==> config.mk <==
export PLATFORM = asap7
export DESIGN_NAME = mdio_master_param
export DESIGN_NICKNAME = d
export VERILOG_FILES = /design/src/rtl/mdio_master_param.sv
export SDC_FILE = /design/constraint.sdc
export NUM_CORES = 1
export LEC_CHECK = 0
export ABC_CLOCK_PERIOD_IN_PS = 360
export BUFFER_PORTS_ARGS = -buffer_cell BUFx4_ASAP7_75t_R
export CAP_MARGIN = 10
export CORE_MARGIN = 1.5
export CORE_UTILIZATION = 55
export CORNER = TC
export CTS_CLUSTER_DIAMETER = 8
export CTS_CLUSTER_SIZE = 25
export DETAILED_ROUTE_END_ITERATION = 10
export PLACE_DENSITY = 0.78
export SETUP_SLACK_MARGIN = 30.0
export SYNTH_ARGS = -nofsm -noshare
export SYNTH_HDL_FRONTEND = slang
export SYNTH_SLANG_ARGS = --single-unit
==> constraint.sdc <==
# times in ps, capacitances in fF
create_clock -name CLK -period 360 [get_ports CLK]
set_input_delay 18 -clock CLK [delete_from_list [all_inputs] [get_ports CLK]]
set_output_delay 18 -clock CLK [all_outputs]
set_load 1 [all_outputs]
==> src/rtl/mdio_master_param.sv <==
// MDIO management master: serialises a 32-bit frame with an optional preamble and captures read data.
// Optional Clause 45 ST=00 frames are enabled by defining MDIO_CLAUSE45_EN.
module mdio_master_param #(
    parameter int unsigned MDC_DIV      = 1,
    parameter int unsigned PREAMBLE_LEN = 32
) (
    input  logic        CLK,
    input  logic        RESET,
    input  logic        MDIO_START,
    input  logic [31:0] T_DATA,
    input  logic        MDIO_IN,
    output logic [15:0] RD_DATA,
    output logic        DATA_RDY,
    output logic        BUSY,
    output logic        ERR,
    output logic        MDC,
    output logic        MDIO_OE,
    output logic        MDIO_OUT
);

    localparam int unsigned    DivW    = $clog2(MDC_DIV + 1);
    localparam logic [DivW-1:0] DivLast = DivW'(MDC_DIV - 1);
    localparam logic [5:0]     FirstBit = (PREAMBLE_LEN == 0) ? 6'd31 : 6'(PREAMBLE_LEN - 1);

    typedef enum logic [2:0] {
        StIdle,
        StPreamble,
        StSend,
        StTaRx,
        StReceive,
        StDone
    } state_e;

    state_e            state_q, state_d;
    logic [DivW-1:0]   div_q, div_d;
    logic              phase_q, phase_d;
    logic [5:0]        bit_q, bit_d;
    logic [31:0]       frame_q, frame_d;
    logic              rd_op_q, rd_op_d;
    logic              ta_err_q, ta_err_d;
    logic [15:0]       shift_q, shift_d;
    logic [15:0]       rd_data_q, rd_data_d;
    logic              err_q, err_d;

    logic st_write, st_read;
    logic active, mdc_rise, bit_tick, finish;

    // Frame classification of the request currently presented on T_DATA.
    always_comb begin
        st_write = 1'b0;
        st_read  = 1'b0;
        if (T_DATA[31:30] == 2'b01) begin
            st_write = (T_DATA[29:28] == 2'b01);
            st_read  = (T_DATA[29:28] == 2'b10);
        end
`ifdef MDIO_CLAUSE45_EN
        if (T_DATA[31:30] == 2'b00) begin
            st_write = ~T_DATA[29];
            st_read  = T_DATA[29];
        end
`endif
    end

    assign active   = (state_q == StPreamble) || (state_q == StSend) ||
                      (state_q == StTaRx) || (state_q == StReceive);
    assign mdc_rise = active && !phase_q && (div_q == DivLast);
    assign bit_tick = active && phase_q && (div_q == DivLast);

    always_comb begin
        state_d   = state_q;
        div_d     = div_q;
        phase_d   = phase_q;
        bit_d     = bit_q;
        frame_d   = frame_q;
        rd_op_d   = rd_op_q;
        ta_err_d  = ta_err_q;
        shift_d   = shift_q;
        rd_data_d = rd_data_q;
        err_d     = err_q;
        finish    = 1'b0;

        if (active) begin
            if (div_q == DivLast) begin
                div_d   = '0;
                phase_d = ~phase_q;
            end else begin
                div_d = div_q + DivW'(1);
            end
        end

        case (state_q)
            StIdle: begin
                if (MDIO_START) begin
                    if (st_write || st_read) begin
                        state_d  = (PREAMBLE_LEN == 0) ? StSend : StPreamble;
                        bit_d    = FirstBit;
                        frame_d  = T_DATA;
                        rd_op_d  = st_read;
                        ta_err_d = 1'b0;
                        div_d    = '0;
                        phase_d  = 1'b0;
                    end else begin
                        err_d = 1'b1;
                    end
                end
            end
            StPreamble: begin
                if (bit_tick) begin
                    if (bit_q == 6'd0) begin
                        state_d = StSend;
                        bit_d   = 6'd31;
                    end else begin
                        bit_d = bit_q - 6'd1;
                    end
                end
            end
            StSend: begin
                if (bit_tick) begin
                    if (bit_q == 6'd0) begin
                        state_d = StDone;
                        finish  = 1'b1;
                    end else if (rd_op_q && (bit_q == 6'd18)) begin
                        // Last driven bit of a read: release the bus for turnaround.
                        state_d = StTaRx;
                        bit_d   = 6'd17;
                    end else begin
                        bit_d = bit_q - 6'd1;
                    end
                end
            end
            StTaRx: begin
                if (mdc_rise && (bit_q == 6'd16)) begin
                    ta_err_d = MDIO_IN;
                end
                if (bit_tick) begin
                    if (bit_q == 6'd16) begin
                        state_d = StReceive;
                        bit_d   = 6'd15;
                    end else begin
                        bit_d = bit_q - 6'd1;
                    end
                end
            end
            StReceive: begin
                if (mdc_rise) begin
                    shift_d = {shift_q[14:0], MDIO_IN};
                end
                if (bit_tick) begin
                    if (bit_q == 6'd0) begin
                        state_d = StDone;
                        finish  = 1'b1;
                    end else begin
                        bit_d = bit_q - 6'd1;
                    end
                end
            end
            StDone: begin
                state_d = StIdle;
                div_d   = '0;
                phase_d = 1'b0;
            end
            default: state_d = StIdle;
        endcase

        if (finish) begin
            err_d = rd_op_q & ta_err_q;
            if (rd_op_q && !ta_err_q) begin
                rd_data_d = shift_q;
            end
        end
    end

    always_ff @(posedge CLK) begin
        if (!RESET) begin
            state_q   <= StIdle;
            div_q     <= '0;
            phase_q   <= 1'b0;
            bit_q     <= 6'd0;
            frame_q   <= 32'd0;
            rd_op_q   <= 1'b0;
            ta_err_q  <= 1'b0;
            shift_q   <= 16'd0;
            rd_data_q <= 16'd0;
            err_q     <= 1'b0;
        end else begin
            state_q   <= state_d;
            div_q     <= div_d;
            phase_q   <= phase_d;
            bit_q     <= bit_d;
            frame_q   <= frame_d;
            rd_op_q   <= rd_op_d;
            ta_err_q  <= ta_err_d;
            shift_q   <= shift_d;
            rd_data_q <= rd_data_d;
            err_q     <= err_d;
        end
    end

    assign BUSY     = (state_q != StIdle);
    assign DATA_RDY = (state_q == StDone);
    assign MDC      = active && phase_q;
    assign MDIO_OE  = (state_q == StPreamble) || (state_q == StSend);
    assign MDIO_OUT = (state_q == StSend) ? frame_q[bit_q[4:0]] : 1'b1;
    assign RD_DATA  = rd_data_q;
    assign ERR      = err_q;

endmodule

==> impl_results.md, run 1 <==
- Req. time, crit path: between 300 and 400 ps
- Pwr Density: 9096 nW/um2
- Leak Pwr: 70.95 nW
- Launching point of the worst reg2reg path: bit_q[0]$_SDFFE_PN0P_
- Initial DRC count: 208
- WL/cell: 1.738 um
- R2r setup slk: about 34 ps
- First-pass detailed-route iteration total: 4
- Synth Instances: 451
- Final Setup Violations: 1
- RSZ-0062 raised after global routing: yes
- Setup Skew: a little under 6 ps
- Post-synth ARST share: 0%
- Sink Count: a little under 80
- Hold path depth: 4
- Min-Delay Startpoint: MDIO_START
- Ratio of cells with drive above 1 in the final layout: 47.62%
- Worst setup margin: -11.55 ps
- Maximum clock frequency: 2691 MHz
- CP max FO: 6
- CP arrival: 354 ps
- Distinct cells, synth: 33
- Most frequent cells in the layout: 79 x OA211x2, 76 x DFFHQNx1, 70 x BUFx2
- M2 wire length: 439 um
- # rows: 37
- Worst slew pin tran: 99.43 ps
- Post-Syn Area per Cell: 0.1251 um2
- Fin. max-slew vios: 0
- Total GRT Usage: 7.747%
- Hold Slack: 15.80 ps
- Worst Setup Start Kind: register
- Area post-placement: 62.66 um2
- Cell Area, Synth: between 50 and 60 um2
- Pin count of the biggest net entering global routing: 46
- Crit Path Category: reg2out
- Die area: 172.4 um2
- Core ar.: 100.9 um2
- CTS tree: done
- Routed length on M3: 546 um
- Drt total wl: 1.114 mm
- Ys flop type: DFFHQNx1
- Global-route wire length before repair: approximately 1.8 mm
- Number of vias per cell: 6.693
- H-tree depth: 3
- Clock Tree Root: BUFx2
- GPL Wtd Cong: around 0.55
- Synthesized Nets: a little under 500
- Failing checks: negative setup slack
- Hold/Removal Path Class: in2reg
- Yosys warnings: 1
- Status: complete, but fails checks
- CTS buffer count: 9
- CTS max path bufs: 2
- Final ANT Viol Nets: 0
- I/O pin count: 58
- Synthesized flop and latch total: about 80
- Chip height: approximately 13 um
- DRC viols: 0
- Die Span X: 13.13 um
- Post-route cell area: 68.95 um2
- Sequential element share of the synthesized area: 40.30%
- R2R depth: 7
- Slew headroom: 68.93%
- Clk Latency, worst-skew pair: roughly 66 ps
- Min-Delay Endpoint: frame_q[28]$_SDFFE_PN0P_
- Detail Placement HPWL: 739.1 um
- Port bufs: 57
- Min Tclk post-route: 371.6 ps
- Worst-path clk slew: 37 ps
- Fin nets: 599
- Layout area overhead: 22.17%
- Kind of end point of the critical path: output port
- Worst R2R End: RD_DATA[14]$_SDFFE_PN0P_
- Final Cycle Share: 103.2%
- M4 wire length: 88 um
- Most common cell after layout, fill and taps aside: OA211x2
- Final Hold Fails: 0
- ANT cells: 0
- VDD IR max: 0.003193 V
- Initial Util: 55.95%
- Max Cap Viol: 0
- GRT overflow: 0
- Vias in the first global route: 3872
- Via count: between 4000 and 5000
==> synth_stat cells (2+ instances only) <==
| cell | n | share of area (%) |
|---|---|---|
| OA211x2 | 79 | 16 |
| DFFHQNx1 | 78 | 40 |
| NAND2x1 | 69 | 11 |
| INVx1 | 68 | 5.3 |
| AO21x1 | 30 | 4.6 |
| BUFx2 | 20 | 2.6 |
| AND2x2 | 17 | 2.6 |
| OA21x2 | 16 | 2.9 |
| AND3x1 | 15 | 2.3 |
| BUFx3 | 8 | 1.2 |
| OR3x1 | 8 | 1.2 |
| AND4x1 | 6 | 1.1 |
| NOR2x1 | 5 | 0.77 |
| AOI211x1 | 3 | 0.93 |
| BUFx6f | 3 | 0.77 |
| OR5x1 | 3 | 0.62 |
| AND5x1 | 2 | 0.41 |
| AO221x1 | 2 | 0.52 |
| AO32x1 | 2 | 0.41 |
| BUFx4f | 2 | 0.41 |
| OR2x2 | 2 | 0.31 |
| XNOR2x2 | 2 | 0.57 |
==> worst max-delay path by stage <==
stage | end | start | depth (start not counted) | slack, ps
final | MDIO_OUT | bit_q[0]$_SDFFE_PN0P_ | 8 | -12
after CTS | MDIO_OUT | bit_q[0]$_SDFFE_PN0P_ | 8 | -13
after global routing | MDIO_OUT | bit_q[0]$_SDFFE_PN0P_ | 8 | -26
after floorplan | state_q[0]$_SDFFE_PN0P_ | bit_q[1]$_SDFFE_PN0P_ | 7 | 76
after global placement | MDIO_OUT | bit_q[1]$_SDFFE_PN0P_ | 7 | 48
after detailed placement | MDIO_OUT | bit_q[1]$_SDFFE_PN0P_ | 7 | 43
==> state kept, by name, indices dropped and copies added (netlist names) <==
name,cells
rd_op_q,1
state_q,3
ta_err_q,1
RD_DATA,16
ERR,1
phase_q,1
bit_q,6
frame_q,32
div_q,1
shift_q,16
==> power by group <==
part | total [W] | switching [W] | internal, W
clock | 0.000136 | 0.0000876 | 0.0000480
sequential | 0.000293 | 0.0000150 | 0.000278
combinational | 0.000199 | 0.0000966 | 0.000102
==> cell families (layout without fill, tap and decap cells) <==
kind of cell	after synthesis	count (layout)	synth area share (%)
AO/OA/AOI/OAI	138	138	27.41
XOR/XNOR	4	4	1.162
buffers and inverters	101	217	10.28
flip-flops	78	78	40.30
AND/OR/NAND/NOR	130	130	20.85
==> layer usage <==
metal | global-route usage, % | vias up | part of all wire [%]
M7 | 0 | - | 0
M4 | 2.837 | 49 | 7.9
M1 | - | 1764 | -
M6 | 0 | 0 | 0
M3 | 14.86 | 220 | 49
M2 | 17.48 | 2257 | 39
M5 | 2.661 | 0 | 3.6
==> timing repair <==
action                     4_1_cts  5_1_grt
pin swaps                        3        0
gates resized for setup          5        0
gates cloned                     2        0
setup buffers                    4        0
hold buffers                    51        9
hold endpoints to repair        33        9
setup endpoints to repair        1        9
==> area by class of cell <==
cell class,count,area [um2]
Multi-Input combinational cell,272,27.95
Timing Repair Buffer,134,11.80
Clock buffer,13,1.123
Tap cell,74,2.158
Fill cell,521,31.93
Clock inverter,2,0.1750
Inverter,68,2.974
Sequential cell,78,22.77
==> through the flow <==
| stage | total power, W | cells | setup slack [ps] | TNS [ps] | utilization (%) |
|---|---|---|---|---|---|
| CTS | 0.0006255 | 632 | -13.31 | -13.31 | 67.70 |
| global route | 0.0006483 | 641 | -26.38 | -26.38 | 68.35 |
| finish | 0.0006271 | 641 | -11.55 | -11.55 | 68.35 |
| floorplan | 0.0004572 | 451 | 75.90 | 0 | - |
| detailed placement | 0.0004856 | 560 | 43.44 | 0 | 62.12 |
| global placement | 0.0004848 | 560 | 47.79 | 0 | 62.12 |
==> worst max-delay path, stage by stage, from the launching register on <==
cell and delay (ps):
DFFHQNx1 73, BUFx6f 29, NAND2x2 10, OA211x2 38, OR3x1 29, OA211x2 35
OR3x1 29, AO21x1 24, BUFx4f 19
Power figures use the tool's default switching activity.
==> run 2, diff against run 1 <==
--- a/config.mk
+++ b/config.mk
@@ -8,13 +8,15 @@
 export ABC_CLOCK_PERIOD_IN_PS = 360
 export BUFFER_PORTS_ARGS = -buffer_cell BUFx4_ASAP7_75t_R
 export CAP_MARGIN = 10
+export CELL_PAD_IN_SITES_DETAIL_PLACEMENT = 1
+export CELL_PAD_IN_SITES_GLOBAL_PLACEMENT = 2
 export CORE_MARGIN = 1.5
-export CORE_UTILIZATION = 55
+export CORE_UTILIZATION = 38
 export CORNER = TC
 export CTS_CLUSTER_DIAMETER = 8
 export CTS_CLUSTER_SIZE = 25
 export DETAILED_ROUTE_END_ITERATION = 10
-export PLACE_DENSITY = 0.78
+export PLACE_DENSITY_LB_ADDON = 0.1
 export SETUP_SLACK_MARGIN = 30.0
 export SYNTH_ARGS = -nofsm -noshare
 export SYNTH_HDL_FRONTEND = slang
==> impl_results.md, run 2 (synthesis gave the netlist of run 1 again) <==
- Worst-path clk slew: 26 ps
- Detail Placement HPWL: 815.1 um
- Logic pwr share: 29.3%
- M4 wire length: 68 um
- Largest Register: frame_q
- Leak Pwr: 69.44 nW
- Slew headroom: 69.17%
- CTS tree: done
- Fin. max-slew vios: 0
- CP arrival: 361 ps
- Min Tclk post-route: 379.1 ps
- Fin nets: 565
- M2 wire length: 537 um
- ANT cells: 0
- Initial Util: between 30% and 40%
- CP max FO: 32
- Final Hold Fails: 0
- Die area: 230.6 um2
- Ratio of cells with drive above 1 in the final layout: 43.82%
- Total Power: 0.0006618 W
- Chip height: 15.19 um
- Vias in the first global route: a little over 4000
- Max incr delay on CP: 63 ps
- Total GRT Usage: 6.468%
- Clock Tree Root: BUFx4
- Cell-internal power: 0.0004570 W
- Kind of end point of the critical path: output port
- RSZ-0062 raised after global routing: yes
- Final Cycle Share: 105.3%
- Most common cell after layout, fill and taps aside: OA211x2
- Die Span X: 15.19 um
- CTS buffer count: 9
- WL/cell: 1.889 um
- Layout area overhead: 19.45%
- Setup Skew: 3.515 ps
- I/O pin count: 58
- Crit Path Category: reg2out
- DRC viols: 0
- DR top layer: M5
- Hold/Removal Path Class: in2reg
- Crit-path cells: BUFx10 -> NAND2x1 -> OA211x2 -> OR3x1 -> OA211x2 -> OR3x1 -> AO21x1 -> BUFx4
- Final ANT Viol Nets: 0
- NetSw: between 0.0002 and 0.00025 W
- Req. time, crit path: 342 ps
- Global-route wire length before repair: roughly 1.9 mm
- Number of flip-flops in the largest register: 32
- Number of vias per cell: 6.543
- Sequential power share: 44.1%
- CTS max path bufs: 2
- Max Cap Viol: 0
- H-tree depth: 3
- GPL Wtd Cong: 0.5140
- Critical path's slowest cell: DFFHQNx1
- Pwr Density: between 9000 and 10000 nW/um2
- Status: complete, but fails checks
- Worst slew pin tran: 98.67 ps
- Sw Ratio: 30.93%
- GRT overflow: 0
- First-pass detailed-route iteration total: 4
- Via count: between 4000 and 5000
- Sink Count: 78
- Hold Slack: between 2 and 3 ps
- Failing checks: negative setup slack
- Core ar.: 144.3 um2
- Worst setup margin: -19.06 ps
- Worst Setup Start Kind: register
- Post-CTS Setup Bufs: 0
- # rows: 44
- Maximum clock frequency: 2638 MHz
- Most frequent cells in the layout: 79 x OA211x2, 78 x DFFHQNx1, 69 x NAND2x1
- Initial DRC count: 123
- Final Setup Violations: 1
- Clk Latency, worst-skew pair: between 60 and 70 ps
- Pin count of the biggest net entering global routing: 45
- Routed length on M3: 532 um
- Port bufs: 57
- Drt total wl: between 1 and 1.5 mm
- Clk pwr share: 26.6%
- VDD IR max: 0.002128 V
-- run 2: changes by cell type in the layout (fill, tap and decap cells not counted), sizes merged --
cell / change
INV: +1
BUF: -34
-- run 2: final cells by class --
cell class	instances	area, um2
clock inverters	3	0.2916
well taps	88	2.566
fillers	976	76.92
repair buffers	100	9.433
flip-flops and latches	78	22.74
multi-input cells	272	27.89
inverters	68	2.974
clock buffers	13	1.516
-- run 2: layer usage --
layer,global-route usage (%),vias to the layer above
M7,0,-
M6,0,0
M5,2.100,0
M4,2.250,40
M3,12.10,140
M2,15.06,2194
M1,-,1696
-- run 2: final timing paths --
path / start / to / slack [ps] / depth (start not counted)
max: bit_q[0]$_SDFFE_PN0P_ / MDIO_OUT / -19 / 8
min: MDIO_START / frame_q[28]$_SDFFE_PN0P_ / 3 / 3
max reg2reg: state_q[2]$_SDFFE_PN0P_ / RD_DATA[14]$_SDFFE_PN0P_ / 45 / 7
min reg2reg: frame_q[30]$_SDFFE_PN0P_ / frame_q[30]$_SDFFE_PN0P_ / 57 / 1
-- run 2: worst max-delay path, delay by kind of cell, from the launching register on --
| family | cells | cell delay [ps] |
|---|---|---|
| AOI/OAI and AO/OA | 3 | 93 |
| buffers and inverters | 2 | 62 |
| DFF | 1 | 63 |
| and+or+nand+nor | 3 | 70 |
-- run 2: what timing repair did --
item | 4_1_cts | 5_1_grt
hold endpoints to repair | 29 | 1
gates cloned | 0 | 0
setup endpoints to repair | 1 | 1
resized for setup | 1 | 0
hold buffers | 29 | 1
-- run 2: power groups by stage --
stage / Clock, W / Combinational, W / Sequential (W)
2_1_floorplan: 0 / 0.000160 / 0.000298
3_3_place_gp: 0 / 0.000188 / 0.000303
3_5_place_dp: 0 / 0.000189 / 0.000303
4_1_cts: 0.000179 / 0.000196 / 0.000292
5_1_grt: 0.000189 / 0.000206 / 0.000293
6_report: 0.000176 / 0.000194 / 0.000292
-- run 2: through the flow --
step	setup TNS [ps]	util [%]	cell area [um2]	setup slack (ps)	instances
global route	-32.96	46.71	67.42	-32.96	622
global placement	0	43.90	63.36	53.37	576
detailed placement	0	43.90	63.36	50.46	576
CTS	-20.85	46.66	67.35	-20.85	621
floorplan	0	-	56.44	75.90	451
finish	-19.06	46.71	67.42	-19.06	622
